## src/rtl/linear_interpolator.sv

```systemverilog
// Linear interpolator: rebuilds a full-rate signed 16-bit stream from a decimated,
// strobed input by ramping between successive samples in 2^L equal steps.
// The accumulator holds value * 2^M so fractional steps add up exactly.
module linear_interpolator #(
  parameter int unsigned GMaxLog = 10
) (
  input  logic               clk_i,
  input  logic               reset_i,
  input  logic signed [15:0] din_i,
  input  logic               din_valid_i,
  input  logic        [3:0]  interp_log_i,
  input  logic               clear_flags_i,
  output logic signed [15:0] dout_o,
  output logic               dout_valid_o,
  output logic               underrun_o,
  output logic               early_o
);

  localparam int unsigned M  = GMaxLog;
  localparam int unsigned AW = 16 + M;
  localparam int unsigned CW = M + 1;

  typedef enum logic [1:0] {StIdle, StPrime, StRun, StHold} state_e;

  state_e               state_q, state_d;
  logic signed [AW-1:0] acc_q, acc_d;
  logic signed [AW-1:0] step_q, step_d;
  logic        [CW-1:0] cnt_q, cnt_d;
  logic        [3:0]    l_q, l_d;
  logic signed [15:0]   target_q, target_d;
  logic signed [15:0]   dout_q;
  logic                 underrun_q, underrun_d;
  logic                 early_q, early_d;

  logic        [3:0]    l_clamp;
  logic        [3:0]    shamt;
  logic                 cnt_last;
  logic signed [AW-1:0] acc_adv;
  logic signed [AW-1:0] start_p;
  logic signed [15:0]   start_int;
  logic signed [16:0]   diff;
  logic signed [AW-1:0] step_new;
  logic                 start;

  // Requested ratio clamped to the widest ramp the accumulator fraction supports.
  assign l_clamp  = ({28'd0, interp_log_i} > M) ? 4'(M) : interp_log_i;
  assign shamt    = 4'(M) - l_clamp;
  assign cnt_last = (cnt_q == ((CW'(1) << l_q) - CW'(1)));

  // Step is kept modulo 2^AW: its scaled value can exceed AW bits, but the
  // accumulator sum always lands between the two endpoints, so the wrap cancels.
  assign acc_adv  = acc_q + step_q;

  // New ramp starts where the accumulator would have been this cycle anyway, so a
  // strobe mid-ramp or on the final step leaves no jump on the output.
  assign start_p   = (state_q == StRun) ? acc_adv : acc_q;
  assign start_int = start_p[AW-1:M];
  assign diff      = {din_i[15], din_i} - {start_int[15], start_int};
  assign step_new  = {{(M - 1){diff[16]}}, diff} << shamt;

  // Next-state, ramp arithmetic and sticky flag updates.
  always_comb begin
    state_d    = state_q;
    acc_d      = acc_q;
    step_d     = step_q;
    cnt_d      = cnt_q;
    l_d        = l_q;
    target_d   = target_q;
    underrun_d = underrun_q & ~clear_flags_i;
    early_d    = early_q & ~clear_flags_i;
    start      = 1'b0;

    unique case (state_q)
      StIdle: begin
        if (din_valid_i) begin
          acc_d    = {din_i, {M{1'b0}}};
          target_d = din_i;
          state_d  = StPrime;
        end
      end
      StPrime: begin
        start = din_valid_i;
      end
      StRun: begin
        if (din_valid_i) begin
          start = 1'b1;
          if (!cnt_last) begin
            early_d = 1'b1;
          end
        end else if (cnt_last) begin
          // Snap to the exact target; a mid-ramp restart may leave fraction bits.
          acc_d   = {target_q, {M{1'b0}}};
          state_d = StHold;
        end else begin
          acc_d = acc_adv;
          cnt_d = cnt_q + CW'(1);
        end
      end
      StHold: begin
        if (din_valid_i) begin
          start = 1'b1;
        end else begin
          underrun_d = 1'b1;
        end
      end
      default: begin
        state_d = StIdle;
      end
    endcase

    if (start) begin
      acc_d    = start_p;
      step_d   = step_new;
      cnt_d    = '0;
      l_d      = l_clamp;
      target_d = din_i;
      state_d  = StRun;
    end
  end

  // State and datapath registers; output is the registered integer part of acc.
  always_ff @(posedge clk_i) begin
    if (reset_i) begin
      state_q    <= StIdle;
      acc_q      <= '0;
      step_q     <= '0;
      cnt_q      <= '0;
      l_q        <= '0;
      target_q   <= '0;
      dout_q     <= '0;
      underrun_q <= 1'b0;
      early_q    <= 1'b0;
    end else begin
      state_q    <= state_d;
      acc_q      <= acc_d;
      step_q     <= step_d;
      cnt_q      <= cnt_d;
      l_q        <= l_d;
      target_q   <= target_d;
      dout_q     <= acc_q[AW-1:M];
      underrun_q <= underrun_d;
      early_q    <= early_d;
    end
  end

  assign dout_o       = dout_q;
  assign dout_valid_o = (state_q == StRun) || (state_q == StHold);
  assign underrun_o   = underrun_q;
  assign early_o      = early_q;

endmodule

```

## config.mk

```make
export PLATFORM = ihp-sg13g2
export DESIGN_NAME = linear_interpolator
export DESIGN_NICKNAME = d
export VERILOG_FILES = /design/src/rtl/linear_interpolator.sv
export SDC_FILE = /design/constraint.sdc
export NUM_CORES = 1
export LEC_CHECK = 0
export ABC_AREA = 1
export BUFFER_PORTS_ARGS = -buffer_cell sg13g2_buf_2
export CORE_MARGIN = 20
export CORE_UTILIZATION = 60
export CTS_BUF_LIST = sg13g2_buf_8
export CTS_CLUSTER_SIZE = 5
export DETAILED_ROUTE_END_ITERATION = 10
export GPL_TIMING_DRIVEN = 0
export PLACE_DENSITY = 0.91
export SYNTH_ARGS = -nofsm -noshare
export SYNTH_HDL_FRONTEND = slang
export SYNTH_SLANG_ARGS = --single-unit
```

## constraint.sdc

```tcl
create_clock -name clk_i -period 3.5 [get_ports clk_i]
set_input_delay 0 -clock clk_i [delete_from_list [all_inputs] [get_ports clk_i]]
set_output_delay 0 -clock clk_i [all_outputs]
set_load 0.02 [all_outputs]
```

Word level (Yosys, flattened, before mapping)
Cells that the tools add are included.
{"block": "classes", "addsub": 5, "n_lt_le_gt_ge": 1, "n_eq_ne": 11, "shifts": 2, "n_mux": 22, "bitwise": 5, "reduce_logical": 14}
{"op": "2-to-1 mux 26 bit", "n": 5}
{"op": "one-hot mux 26 bit (2 select lines)", "n": 1}
{"op": "2-to-1 mux 16 bit", "n": 3}
{"op": "adder 26 bit", "n": 1}
{"op": "<< shifter 26 x 4 -> 26 bit", "n": 1}
{"op": "subtractor 16 x 16 -> 17 bit", "n": 1}
{"op": "AND reduction 4 bit", "n": 3}
{"op": "adder 11 x 1 -> 11 bit, second input constant", "n": 1}
{"op": "equality test 11 bit", "n": 1}
{"op": "<< shifter 1 x 4 -> 11 bit, first input constant", "n": 1}
{"op": "subtractor 11 x 1 -> 11 bit, second input constant", "n": 1}
{"op": "!= test 3 bit, second input constant", "n": 3}
{"op": "2-to-1 mux 2 bit", "n": 4}
{"op": "2-to-1 mux 1 bit", "n": 6}
{"op": "!= test 2 bit, second input constant", "n": 3}
{"op": "AND reduction 3 bit", "n": 2}
{"op": "nonzero test 2 bit", "n": 3}
{"op": "equality test 2 bit, second input constant", "n": 2}
{"op": "> comparator 4 bit, second input constant", "n": 1}
{"op": "2-to-1 mux 4 bit", "n": 1}
{"op": "one-hot mux 2 bit (2 select lines)", "n": 1}
{"op": "OR reduction 2 bit", "n": 2}
{"op": "subtractor 4 bit, first input constant", "n": 1}
{"op": "NOT 1 bit", "n": 3}
{"op": "other kinds (8)", "n": 9}
{"block": "word_totals", "reg_bits": 103, "out_inout_bits": 19, "word_cells": 71}

Depth between registers and ports, before layout
Gate-level depths: netlist of the first run.
{"block": "depth", "depth_word": 7, "depth_mapped": 41, "depth_no_buf": 41}

Worst setup path after synthesis of the first run
Ideal clock, no wire load.
{"block": "synth_path", "kind": "reg-to-reg", "from": "register acc_q[0]", "to": "register step_q[16]", "setup_time_ns": 0.118, "t_arrival_ns": 2.829, "required_time_ns": 3.382, "slack_ns": 0.553, "path_stages_with_launch": 40, "path_buffers": 0, "synth_period_minus_slack_ns": 2.947, "path_cell_list": "dfrbpq_1 nand2_2 o21ai_1 nand2_2 nand3_1 nand3_1 nand2_2 nand2_2 nand2_2 nand2_2 nand2_2 nand3_1 nand2_2 nand2_2 nand2_2 nand2_2 nand2_2 nand2_2 [... 4 more ...] nand2_2 nand3_1 nand3_1 nand2_1 xnor2_1 nand3_1 nand2_1 nand3_1 nand2_2 nand3_1 nand2_2 nand3_1 nand3_1 nand3_1 nand2_1 nand2_2 nand2_2 nand2_2"}
{"block": "synth_between", "elab_chain_len": 4}
{"item": "start: declaration", "line": "26", "text": "logic signed [AW-1:0] acc_q, acc_d;"}
{"item": "start signal: assignment", "line": "125", "text": "acc_q <= '0;"}
{"item": "start signal: assignment", "line": "135", "text": "acc_q <= acc_d;"}
{"item": "adder 26 bit", "line": "52", "text": "assign acc_adv = acc_q + step_q;"}
{"item": "2-to-1 mux 26 bit", "line": "56", "text": "assign start_p = (state_q == StRun) ? acc_adv : acc_q;"}
{"item": "subtractor 16 x 16 -> 17 bit", "line": "58", "text": "assign diff = {din_i[15], din_i} - {start_int[15], start_int};"}
{"item": "<< shifter 26 x 4 -> 26 bit", "line": "59", "text": "assign step_new = {{(M - 1){diff[16]}}, diff} << shamt;"}
{"item": "end signal: assignment", "line": "136", "text": "step_q <= step_d;"}
{"item": "end: declaration", "line": "27", "text": "logic signed [AW-1:0] step_q, step_d;"}
Every way passes these cells. The select of a mux whose other input is x is not followed.
A chain may end at the register's enable or synchronous reset.

Final worst setup path of the first run
Same ends and word-level chain as after synthesis.

==> implementation parameters, run 1 <==
Parameter                              Value

Outcome
  Result of the run ... complete, but fails checks
  Failing checks ... fanout limit, setup timing

Floorplan
  Tap cells ... 0
  Top-Level Pins ... 43
  Die Area ... around 36000 um^2
  Number of cell rows ... 38
  Horizontal die dimension ... roughly 190 um
  Initial core utilization ... 0.626
  Core Region ... about 21000 um^2
  Die boundary height ... about 190 um

Clocking
  CTS tree ... done
  Deepest clock path buffer count ... 2
  Clock network latency to the later pin of the worst-skew pair ... roughly 0.24 ns
  Library cell used as clock root buffer ... sg13g2_buf_8
  Sink count of the clock tree ... around 100
  Max H-tree Level ... 4
  Num CTS Buffers ... 17
  CTS clk-pin slew, worst paths ... around 0.03 ns

Finish
  Final design area excluding fillers ... 16400 um^2
  Growth of design area from synthesis to finish ... 22.9%
  Commonest non-fill, non-tap cell in the layout ... sg13g2_nand2_1
  # diodes ... 0
  Final Util ... 0.769
  Most frequent cells in the layout ... 215 x sg13g2_nand2_1, 162 x sg13g2_buf_1, 145 x sg13g2_inv_1, 117 x sg13g2_a21oi_1, 103 x sg13g2_tiehi
  Final-layout fill cell count ... ~1000
  Total number of nets in the final design ... around 1400
  Final instance count without filler cells ... roughly 1400
  Proportion of layout cells with a drive suffix above 1 ... 0.129

Power
  Switching power total ... 887 uW
  Switching share of power ... 0.276
  Sequential fraction of design power ... 0.538
  Internal power component ... between 2000 and 2500 uW
  Relative contribution of combinational cells to total power ... 0.254
  Clock Power Share ... 0.208
  Overall power of the completed layout ... 3220 uW
  Pleak ... around 0.4 uW
  Maximum VDD drop ... 0.00365 V
  Pwr per Cell Area ... around 200 nW/um^2

Critical path
  Most Frequent Cell on Critical Path ... sg13g2_nand2_2
  CP max stage delay ... 0.20 ns
  R2R Path Start ... acc_q[0]
  Sort of element at the start of the critical path ... flop
  R2r worst-path depth ... a little over 40
  Slowest cell on crit path ... sg13g2_dfrbpq_2
  Critical path type ... reg -> reg
  Worst-path maximum fanout ... 4
  Required time worst endpoint ... ~3.6 ns
  End of the worst register-to-register path ... step_q[16]
  Capturing element type of the critical path ... flop
  Data arrival time at the worst-slack endpoint ... 3.89 ns
  Flop2flop setup slack ... -0.26 ns

Timing
  Total of endpoints with negative setup slack in the final report ... 15
  Headroom to the max-slew limit ... 0.876
  Period Utilization, post-route ... 1.07
  Setup slack after layout ... -0.257 ns
  Number of max-fanout violations in the final report ... 1
  Number of pins exceeding their max-slew limit in the final report ... 0
  Worst Max-Slew Pin Slew ... 0.312 ns
  Post-route clock skew ... between 0.006 and 0.007 ns
  Post-layout minimum cycle time ... around 3.8 ns
  RSZ-0062 raised after global routing ... true
  Total count of hold-check failures in the final report ... 0
  Timing-limited maximum frequency ... 266 MHz

Yosys
  Cell type with the highest aggregate area in the netlist ... sg13g2_dfrbpq_1
  Main combinational cell family by area after synthesis ... simple AND/OR/NAND/NOR gates
  Synth Cell Area ... approximately 13000 um^2
  Synth Flop Type ... sg13g2_dfrbpq_1
  Count of different cell masters after synthesis ... 26
  Fraction of the mapped netlist area in compound gates ... 0.181
  Synthesized area per cell ... 12.0 um^2
  Gate Count Post-Synth ... approximately 1100
  Cell types occupying the most area after synthesis ... sg13g2_dfrbpq_1 38%, sg13g2_nand2_1 14%, sg13g2_a21oi_1 8.5%
  Sequential cell area fraction in the yosys report ... 0.377
  Area share of the largest cell type after synthesis ... 0.377
  Synthesized-area fraction occupied by xor and xnor cells ... 0.0336
  Simple-gate share of the synthesized area ... 0.325
  Synth Register Bits ... about 100
  Syn. warnings ... 1
  Share of cell area taken by muxes after synthesis ... 0.00136

Global routing
  Via count of the first global-routing pass ... about 7800
  Global-route wire length before repair ... about 50000 um
  Initial antenna violation count ... 0
  Global-route usage over all layers ... 0.121
  Leftover overflow at the end of global routing ... 0
  Largest net degree at the start of global routing ... 17

Routing
  Remaining routing DRC violations ... 0
  Total Metal4 wirelength after detailed routing ... 3610 um
  Routed wire length on Metal3 ... 13700 um
  Detail-routed via count per cell ... approximately 6
  Total via count in the routed design ... 8554
  Antenna Violating Nets Remaining ... 0
  First-pass DRT Iterations ... 5
  Drt wl/cell ... 23.1 um
  Drt initial violations ... around 740
  Wire length after detailed routing ... ~33000 um
  Metal2 WL ... roughly 15000 um

Worst hold path
  Hold Crit Depth ... 3
  Destination of the worst hold path ... target_q[11]
  Min-Delay Startpoint ... din_i[11]
  Hold WC Path Type ... in -> reg

Placed design
  Placed cell areas ... around 15000 um^2
  Worst Setup Slack post-DPL ... -0.109 ns
  Port Buffers ... 39
  Placed wire-length estimate after detailed placement ... 24400 um
  Placed instance count ... about 1300
  Placer's final routability congestion estimate ... slightly below 0.5

Run
  Max Cap Violations ... 0
## cells by family (layout without fill, tap and decap cells)
family / Yosys count / count (layout)
flops: 103 / 103
mux: 1 / 1
other cells: 1 / 103
simple gates: 546 / 546
compound gates: 248 / 248
buf+inv: 183 / 394
xor+xnor: 31 / 31
## power groups by stage
stage / logic (uW) / clock network (uW) / registers [uW]
floorplan: 492 / 0 / 1740
global placement: 655 / 0 / 1740
detailed placement: 702 / 0 / 1750
CTS: 722 / 678 / 1730
global route: 889 / 722 / 1730
finish: 817 / 669 / 1730
## metal layers
layer,part of all wire,GRT usage,up-vias
Metal1,-,-,4194
Metal2,0.47,0.301,3770
Metal3,0.42,0.182,574
Metal4,0.11,0.0156,16
Metal5,0.0055,0.000486,-
## how the worst max path moves through the flow
stage,startpoint,to,slack (ns),cells past startpoint
floorplan,acc_q[0],step_q[16],0.55,39
finish,acc_q[0],step_q[16],-0.26,41
global placement,acc_q[0],step_q[21],0.05,39
CTS,step_q[0],acc_q[2],0.006,54
detailed placement,acc_q[0],step_q[21],-0.11,39
global route,acc_q[0],step_q[21],-0.51,42
## timing repair
action	4_1_cts	5_1_grt
hold endpoints to repair	17	0
pin swaps	2	44
gates resized for setup	6	79
endpoints found under the setup margin	12	19
setup buffers	54	46
hold buffers	16	0
## final cells by class
cell class              count  area [um^2]  area share
multi-input cells         826         7520       0.458
flip-flops and latches    103         5050       0.307
repair buffers            185         1570      0.0954
inverters                 139          762      0.0464
tie cells                 103          748      0.0455
clock buffers              17          401      0.0244
plain buffers              44          337      0.0205
clock inverters             9         49.0     0.00298
## per-stage QoR
stage / setup TNS, ns / hold WS, ns
3_5_place_dp: -0.457 / 0.199
6_report: -2.93 / 0.0287
5_1_grt: -7.23 / 0.0200
2_1_floorplan: 0 / 0.0994
3_3_place_gp: 0 / 0.198
4_1_cts: 0 / 0.00631
## worst max-delay path: cells and delay by family (launching register included)
kind            cells  cell delay [ns]
xor+xnor            1             0.11
flops               1             0.20
buf+inv             2             0.24
compound gates      1             0.16
simple gates       37             2.91
## flip-flops by register name (all words and copies together) (netlist names)
signal      flops
acc_q          26
step_q         26
dout_o         16
target_q       16
cnt_q          11
l_q             4
state_q         2
early_o         1
underrun_o      1
## Yosys cell counts, drive strengths merged (5+ instances only)
cell type and instances:
nor3 14, xnor2 20, and2 5, or2 6
xor2 11, nand2 296, nand3 78, a22oi 5
nand2b 16, a221oi 18, a21oi 129, a21o 10
dfrbpq 103, inv 139, nor2 109, o21ai 86
buf 44, nor2b 18
Note: power is estimated with default switching activity, not from simulation.
==> run 2, diff against run 1 <==
--- a/config.mk
+++ b/config.mk
@@ -12,8 +12,8 @@
 export CTS_BUF_LIST = sg13g2_buf_8
 export CTS_CLUSTER_SIZE = 5
 export DETAILED_ROUTE_END_ITERATION = 10
-export GPL_TIMING_DRIVEN = 0
-export PLACE_DENSITY = 0.91
+export HOLD_SLACK_MARGIN = 0.15
+export PLACE_DENSITY = 0.85
 export SYNTH_ARGS = -nofsm -noshare
 export SYNTH_HDL_FRONTEND = slang
 export SYNTH_SLANG_ARGS = --single-unit
==> run 2 against run 1 <==
Effect of this change: sequential share of layout area increased by 1.2 points; final cell count decreased by 5.1%; the flow still finishes with violations (fanout limit, setup timing); critical path depth decreased by 1; setup slack improved by 0.25 ns; sequential power about the same; clock power decreased by 1%; utilization decreased by 2.9 points; cell area decreased by 3.7%; register-to-register slack improved by 0.25 ns; power decreased by 2.9%; fmax increased by 7.1%.
==> implementation parameters, run 2 (synthesis results as in run 1) <==
Parameter                              Value

Critical path
  Sort of element at the start of the critical path ... flop (unchanged)
  Critical path type ... reg -> reg (unchanged)
  Capturing element type of the critical path ... flop (unchanged)
  Data arrival time at the worst-slack endpoint ... 3.63 ns (was 3.89 ns)
  Top cell family by delay on the critical path ... simple AND/OR/NAND/NOR gates (unchanged)
  Buffer and inverter count on the worst path ... 1 (was 2)
  Most Frequent Cell on Critical Path ... sg13g2_nand2_2 (unchanged)
  Worst-path maximum fanout ... 4 (unchanged)
  Slowest cell on crit path ... sg13g2_dfrbpq_2 (unchanged)
  Required time worst endpoint ... 3.62 ns (was 3.63 ns)
  CP max stage delay ... 0.20 ns (about the same)

Finish
  Growth of design area from synthesis to finish ... 18.3% (was 22.9%)
  Most frequent cells in the layout ... 239 x sg13g2_nand2_1, 148 x sg13g2_inv_1, 122 x sg13g2_a21oi_1, 103 x sg13g2_tiehi, 102 x sg13g2_nor2_1 (was 215 x sg13g2_nand2_1, 162 x sg13g2_buf_1, 145 x sg13g2_inv_1, 117 x sg13g2_a21oi_1, 103 x sg13g2_tiehi)
  Commonest non-fill, non-tap cell in the layout ... sg13g2_nand2_1 (unchanged)
  Proportion of layout cells with a drive suffix above 1 ... 0.101 (was 0.129)
  Total number of nets in the final design ... 1370 (was 1443)
  # diodes ... 0 (unchanged)
  Largest registers in the final layout ... acc_q x26, step_q x26 (unchanged)
  Final instance count without filler cells ... 1353 (was 1426)

Outcome
  Failing checks ... fanout limit, setup timing (unchanged)
  Result of the run ... complete, but fails checks (unchanged)

Floorplan
  Tap cells ... 0 (unchanged)
  Core Region ... 21400 um^2 (unchanged)
  Horizontal die dimension ... 189 um (unchanged)
  Number of cell rows ... 38 (unchanged)
  Initial core utilization ... 0.626 (unchanged)
  Die boundary height ... 189 um (unchanged)
  Top-Level Pins ... 43 (unchanged)
  Die Area ... 35800 um^2 (unchanged)

Power
  Internal power component ... 2310 uW (was 2330 uW)
  Switching power total ... 811 uW (was 887 uW)
  Pleak ... 0.419 uW (was 0.393 uW)
  Sequential fraction of design power ... 0.555 (was 0.538)
  Maximum VDD drop ... 0.00370 V (was 0.00365 V)
  Relative contribution of combinational cells to total power ... 0.234 (was 0.254)
  Clock Power Share ... 0.211 (was 0.208)
  Pwr per Cell Area ... 197 nW/um^2 (was 196 nW/um^2)
  Switching share of power ... 0.260 (was 0.276)

Clocking
  Max H-tree Level ... 4 (unchanged)
  Clock network latency to the later pin of the worst-skew pair ... 0.24 ns (about the same)
  Num CTS Buffers ... 17 (unchanged)
  Sink count of the clock tree ... 103 (unchanged)
  Deepest clock path buffer count ... 2 (unchanged)
  CTS clk-pin slew, worst paths ... 0.03 ns (about the same)
  CTS tree ... done (unchanged)
  Library cell used as clock root buffer ... sg13g2_buf_8 (unchanged)

Timing
  Post-route clock skew ... 0.0113 ns (was 0.00686 ns)
  Total count of hold-check failures in the final report ... 0 (unchanged)
  Post-layout minimum cycle time ... 3.51 ns (was 3.76 ns)
  Timing-limited maximum frequency ... 285 MHz (was 266 MHz)
  Headroom to the max-slew limit ... 0.846 (was 0.876)
  Number of max-fanout violations in the final report ... 1 (unchanged)
  Total of endpoints with negative setup slack in the final report ... 1 (was 15)
  Setup slack after layout ... -0.00913 ns (was -0.257 ns)
  Number of pins exceeding their max-slew limit in the final report ... 0 (unchanged)
  Sum Neg Setup Slack ... -0.00913 ns (was -2.93 ns)
  RSZ-0062 raised after global routing ... true (unchanged)
  Period Utilization, post-route ... 1.00 (was 1.07)
  Worst Max-Slew Pin Slew ... 0.385 ns (was 0.312 ns)

Routing
  Wire length after detailed routing ... 27300 um (was 33000 um)
  First-pass DRT Iterations ... 5 (unchanged)
  Total via count in the routed design ... 7729 (was 8554)
  Drt wl/cell ... 20.2 um (was 23.1 um)
  Remaining routing DRC violations ... 0 (unchanged)
  Antenna Violating Nets Remaining ... 0 (unchanged)
  Detail-routed via count per cell ... 5.71 (was 6.00)
  Drt initial violations ... 592 (was 744)

Worst hold path
  Hold WC Path Type ... reg -> reg (was in -> reg)

Placed design
  Placed wire-length estimate after detailed placement ... 21000 um (was 24400 um)
  Port Buffers ... 42 (was 39)
  Worst Setup Slack post-DPL ... -0.0354 ns (was -0.109 ns)
  Placer's final routability congestion estimate ... 0.482 (was 0.489)
  Placed instance count ... 1268 (was 1297)

Global routing
  Largest net degree at the start of global routing ... 17 (unchanged)
  Via count of the first global-routing pass ... 7183 (was 7775)
  Initial antenna violation count ... 0 (unchanged)
  Global-route usage over all layers ... 0.0993 (was 0.121)
  Global-route wire length before repair ... 42800 um (was 50300 um)
  Leftover overflow at the end of global routing ... 0 (unchanged)

Run
  Max Cap Violations ... 0 (unchanged)
==> run 2: cell count changes in the layout (fill, tap and decap cells not counted), moves of 5 or more <==
cell                  previous run  this run
sg13g2_nor2_1                   95       102
sg13g2_dlygate4sd3_1            16        26
sg13g2_nand2_2                  81        57
sg13g2_buf_1                   162        87
sg13g2_buf_2                    50        43
sg13g2_a21oi_2                  12         7
sg13g2_nand2_1                 215       239
sg13g2_nor2_2                   14         7
sg13g2_a21oi_1                 117       122
==> run 2: cell type report <==
type / instances / area [um^2]
clock buffer: 17 / 401
clock inverter: 9 / 49.0
fill: 1075 / 5550
inverter: 139 / 757
multi-input combinational: 826 / 7370
sequential: 103 / 5050
tie: 103 / 748
timing repair buffer: 156 / 1450
==> run 2: power by group through the flow <==
stage / clock (uW) / combinational [uW] / sequential (uW)
floorplan: 0 / 492 / 1740
global placement: 0 / 647 / 1750
detailed placement: 0 / 659 / 1750
CTS: 677 / 683 / 1730
global route: 719 / 811 / 1740
finish: 659 / 730 / 1730
==> run 2: final timing paths <==
path | startpoint | endpoint | slack (ns) | depth (start not counted)
min reg2reg | target_q[12] | target_q[12] | 0.29 | 2
max | acc_q[0] | step_q[15] | -0.009 | 40
min | target_q[12] | target_q[12] | 0.29 | 2
max reg2reg | acc_q[0] | step_q[15] | -0.009 | 40
==> run 2: through the flow <==
| step | instance area, um^2 | hold WS, ns | util | total power (uW) |
|---|---|---|---|---|
| 3_3_place_gp | 14600 | 0.210 | 0.681 | 2390 |
| 2_1_floorplan | 14100 | 0.0994 | - | 2230 |
| 3_5_place_dp | 14600 | 0.210 | 0.681 | 2410 |
| 5_1_grt | 15800 | 0.311 | 0.740 | 3270 |
| 6_report | 15800 | 0.292 | 0.740 | 3120 |
| 4_1_cts | 15500 | 0.295 | 0.724 | 3090 |
==> run 2: layer usage <==
metal	share of wire	global-route usage	routed length (um)
Metal2	0.53	0.258	14600
Metal3	0.40	0.149	11000
Metal4	0.060	0.00297	1650
Metal5	0.0030	0	83
==> run 2: tightest hold or removal path, delay by kind of cell, from the launching register on <==
kind / cells / cell delay (ns)
buf+inv: 1 / 0.03
compound gates: 1 / 0.05
flops: 1 / 0.18
==> run 2: repair_timing <==
action | 4_1_cts | 5_1_grt
hold endpoints to repair | 53 | 0
setup buffers | 4 | 29
hold buffers | 26 | 0
gates resized for setup | 1 | 41
pin swaps | 1 | 27
setup endpoints to repair | 7 | 16
==> run 3, diff against run 2 <==
--- a/config.mk
+++ b/config.mk
@@ -5,7 +5,6 @@
 export SDC_FILE = /design/constraint.sdc
 export NUM_CORES = 1
 export LEC_CHECK = 0
-export ABC_AREA = 1
 export BUFFER_PORTS_ARGS = -buffer_cell sg13g2_buf_2
 export CORE_MARGIN = 20
 export CORE_UTILIZATION = 60
@@ -13,7 +12,7 @@
 export CTS_CLUSTER_SIZE = 5
 export DETAILED_ROUTE_END_ITERATION = 10
 export HOLD_SLACK_MARGIN = 0.15
-export PLACE_DENSITY = 0.85
+export PLACE_DENSITY = 0.84
 export SYNTH_ARGS = -nofsm -noshare
 export SYNTH_HDL_FRONTEND = slang
 export SYNTH_SLANG_ARGS = --single-unit
==> run 3 against run 2 <==
Effect of this change: global-route usage is 1.7 points higher; the flow still finishes with violations (fanout limit, setup timing); utilization is 3.0 points lower; critical path depth is 18 lower; critical endpoint is now step_q[23]; first-iteration DRC count is 41% higher; clock skew is 0.0036 ns lower; critical path type unchanged; largest cell class unchanged.
==> implementation parameters, run 3 <==
Parameter                              Value

Outcome
  Result of the run ... complete, but fails checks (unchanged)
  Failing checks ... fanout limit, setup timing (unchanged)

Finish
  Total number of nets in the final design ... 1591 (was 1370)
  Proportion of layout cells with a drive suffix above 1 ... 0.0813 (was 0.101)
  Commonest non-fill, non-tap cell in the layout ... sg13g2_nor2_1 (was sg13g2_nand2_1)
  Final design area excluding fillers ... 19300 um^2 (was 15800 um^2)
  Storage cell area ... 5060 um^2 (was 5050 um^2)
  Most frequent cells in the layout ... 160 x sg13g2_nor2_1, 157 x sg13g2_buf_1, 138 x sg13g2_nand2_1, 119 x sg13g2_o21ai_1, 103 x sg13g2_tiehi (was 239 x sg13g2_nand2_1, 148 x sg13g2_inv_1, 122 x sg13g2_a21oi_1, 103 x sg13g2_tiehi, 102 x sg13g2_nor2_1)
  Largest registers in the final layout ... acc_q x26, step_q x26 (unchanged)
  # diodes ... 0 (unchanged)
  Final-layout fill cell count ... 1369 (was 1075)
  Growth of design area from synthesis to finish ... 14.3% (was 18.3%)
  Multi-input gate area ... 10600 um^2 (was 7370 um^2)

Critical path
  Sort of element at the start of the critical path ... flop (unchanged)
  Worst-path maximum fanout ... 7 (was 4)
  Critical path type ... reg -> reg (unchanged)
  Data arrival time at the worst-slack endpoint ... 3.70 ns (was 3.63 ns)
  Capturing element type of the critical path ... flop (unchanged)
  Required time worst endpoint ... 3.63 ns (was 3.62 ns)

Floorplan
  Top-Level Pins ... 43 (unchanged)
  Initial core utilization ... 0.621 (was 0.626)
  Horizontal die dimension ... 208 um (was 189 um)
  Tap cells ... 0 (unchanged)
  Core Region ... 27200 um^2 (was 21400 um^2)
  Number of cell rows ... 43 (was 38)
  Die boundary height ... 208 um (was 189 um)
  Die Area ... 43200 um^2 (was 35800 um^2)

Global routing
  Via count of the first global-routing pass ... 9285 (was 7183)
  Global-route usage over all layers ... 0.117 (was 0.0993)
  Global-route wire length before repair ... 59100 um (was 42800 um)
  Leftover overflow at the end of global routing ... 0 (unchanged)
  Largest net degree at the start of global routing ... 17 (unchanged)
  Initial antenna violation count ... 0 (unchanged)

Run
  Max Cap Violations ... 0 (unchanged)

Timing
  Post-route clock skew ... 0.00767 ns (was 0.0113 ns)
  Timing-limited maximum frequency ... 280 MHz (was 285 MHz)
  Setup slack after layout ... -0.0685 ns (was -0.00913 ns)
  Total count of hold-check failures in the final report ... 0 (unchanged)
  Worst Max-Slew Pin Slew ... 0.697 ns (was 0.385 ns)
  RSZ-0062 raised after global routing ... true (unchanged)
  Number of max-fanout violations in the final report ... 1 (unchanged)
  Sum Neg Setup Slack ... -0.467 ns (was -0.00913 ns)
  Number of pins exceeding their max-slew limit in the final report ... 0 (unchanged)
  Hold slack ... 0.190 ns (was 0.292 ns)
  Total of endpoints with negative setup slack in the final report ... 13 (was 1)
  Period Utilization, post-route ... 1.02 (was 1.00)
  Post-layout minimum cycle time ... 3.57 ns (was 3.51 ns)
  Headroom to the max-slew limit ... 0.722 (was 0.846)

Clocking
  Deepest clock path buffer count ... 2 (unchanged)
  CTS clk-pin slew, worst paths ... 0.03 ns (about the same)
  Max H-tree Level ... 4 (unchanged)
  CTS tree ... done (unchanged)
  Clock network latency to the later pin of the worst-skew pair ... 0.25 ns (was 0.24 ns)
  Sink count of the clock tree ... 103 (unchanged)
  Num CTS Buffers ... 17 (unchanged)
  Library cell used as clock root buffer ... sg13g2_buf_8 (unchanged)

Placed design
  Placed cell areas ... 18000 um^2 (was 14600 um^2)
  Port Buffers ... 42 (unchanged)
  Placed wire-length estimate after detailed placement ... 29100 um (was 21000 um)
  Placer's final routability congestion estimate ... 0.508 (was 0.482)
  Worst Setup Slack post-DPL ... -0.164 ns (was -0.0354 ns)

Power
  Pwr per Cell Area ... 175 nW/um^2 (was 197 nW/um^2)
  Sequential fraction of design power ... 0.511 (was 0.555)
  Overall power of the completed layout ... 3380 uW (was 3120 uW)
  Relative contribution of combinational cells to total power ... 0.288 (was 0.234)
  Clock Power Share ... 0.201 (was 0.211)
  Switching share of power ... 0.281 (was 0.260)
  Internal power component ... 2430 uW (was 2310 uW)
  Maximum VDD drop ... 0.00498 V (was 0.00370 V)
  Pleak ... 0.583 uW (was 0.419 uW)
  Switching power total ... 950 uW (was 811 uW)

Routing
  Detail-routed via count per cell ... 6.44 (was 5.71)
  Antenna Violating Nets Remaining ... 0 (unchanged)
  Drt wl/cell ... 24.5 um (was 20.2 um)
  Metal2 WL ... 18900 um (was 14600 um)
  Wire length after detailed routing ... 38600 um (was 27300 um)
  Remaining routing DRC violations ... 0 (unchanged)
  Drt initial violations ... 834 (was 592)
  Routed wire length on Metal3 ... 15800 um (was 11000 um)
  Total via count in the routed design ... 10100 (was 7729)
  Total Metal4 wirelength after detailed routing ... 3680 um (was 1650 um)
  First-pass DRT Iterations ... 4 (was 5)

Yosys
  Synth Register Bits ... 103 (unchanged)
  Area share of the largest cell type after synthesis ... 0.298 (was 0.377)
  Gate Count Post-Synth ... 1335 (was 1113)
  Synthesized area per cell ... 12.7 um^2 (was 12.0 um^2)
  Synth Flop Type ... sg13g2_dfrbpq_1 (unchanged)
  Cell type with the highest aggregate area in the netlist ... sg13g2_dfrbpq_1 (unchanged)
  Cell with the most instances after synthesis ... sg13g2_nor2_1 (was sg13g2_nand2_1)
  Count of different cell masters after synthesis ... 37 (was 26)
  Sequential cell area fraction in the yosys report ... 0.298 (was 0.377)
  Synth Cell Area ... 16900 um^2 (was 13400 um^2)
  Top cells by instance count after synthesis ... 162 x sg13g2_nor2_1, 141 x sg13g2_nand2_1, 119 x sg13g2_o21ai_1 (was 264 x sg13g2_nand2_1, 139 x sg13g2_inv_1, 125 x sg13g2_a21oi_1)
  Syn. warnings ... 1 (unchanged)
  Cell types occupying the most area after synthesis ... sg13g2_dfrbpq_1 30%, sg13g2_nor2_1 7.0%, sg13g2_xnor2_1 6.4% (was sg13g2_dfrbpq_1 38%, sg13g2_nand2_1 14%, sg13g2_a21oi_1 8.5%)

Worst hold path
  Hold WC Path Type ... in -> reg (was reg -> reg)
## run 3: final cells by class
class	instances	area share
clock buffers	17	0.0207
repair buffers	242	0.110
inverters	58	0.0163
flip-flops and latches	103	0.262
multi-input cells	1042	0.550
tie cells	103	0.0387
clock inverters	9	0.00253
## run 3: worst paths after layout
kind,startpoint,end,slack (ns),cells past startpoint
setup reg to reg,acc_q[0],step_q[23],-0.07,22
setup / recovery,acc_q[0],step_q[23],-0.07,22
hold / removal,din_valid_i,state_q[1],0.19,4
hold reg to reg,step_q[25],step_q[25],0.30,2
## run 3: timing repair
action,CTS,global route
endpoints found under the hold margin,51,0
resized for setup,15,39
hold buffers,23,0
setup buffers,14,33
pin swaps,15,65
endpoints found under the setup margin,14,18
## run 3: power by group through the flow
stage	clock (uW)	sequential [uW]	combinational [uW]
floorplan	0	1710	669
global placement	0	1740	840
detailed placement	0	1740	862
CTS	691	1730	903
global route	735	1730	1050
finish	679	1730	972
## run 3: per-layer routing
metal   GRT usage  vias to the layer above  share of wire
Metal3      0.173                      555           0.41
Metal1          -                     5031              -
Metal2      0.298                     4536           0.49
Metal4    0.00987                       17          0.095
Metal5   0.000574                        -         0.0027
## run 3: critical path, cell delays in order (launching register included)
cell and delay, ns:
sg13g2_dfrbpq_2 0.20, sg13g2_a22oi_1 0.09, sg13g2_or2_1 0.12, sg13g2_a221oi_1 0.23, sg13g2_buf_2 0.17, sg13g2_a221oi_1 0.09
sg13g2_buf_2 0.12, sg13g2_a221oi_1 0.24, sg13g2_a221oi_1 0.15, sg13g2_or4_1 0.26, sg13g2_a221oi_1 0.21, sg13g2_a221oi_1 0.16
sg13g2_nor2_2 0.10, sg13g2_a221oi_1 0.09, sg13g2_buf_2 0.13, sg13g2_o21ai_1 0.12, sg13g2_nand4_1 0.19, sg13g2_nor2_2 0.11
sg13g2_xor2_1 0.15, sg13g2_mux4_1 0.23, sg13g2_buf_2 0.11, sg13g2_a21oi_2 0.05, sg13g2_a21o_1 0.12
## run 3: cells by family after synthesis
kind of cell | after synthesis | synth area share
other | 1 | 0.000429
DFF | 103 | 0.298
and+or+nand+nor | 567 | 0.288
AOI/OAI and AO/OA | 337 | 0.203
buffers and inverters | 189 | 0.0831
muxes | 32 | 0.0355
xor gates and xnor gates | 106 | 0.0910
## run 3: through the flow
stage	util	cells
global route	0.710	1574
CTS	0.697	1547
detailed placement	0.660	1485
finish	0.710	1574
floorplan	-	1437
global placement	0.660	1485
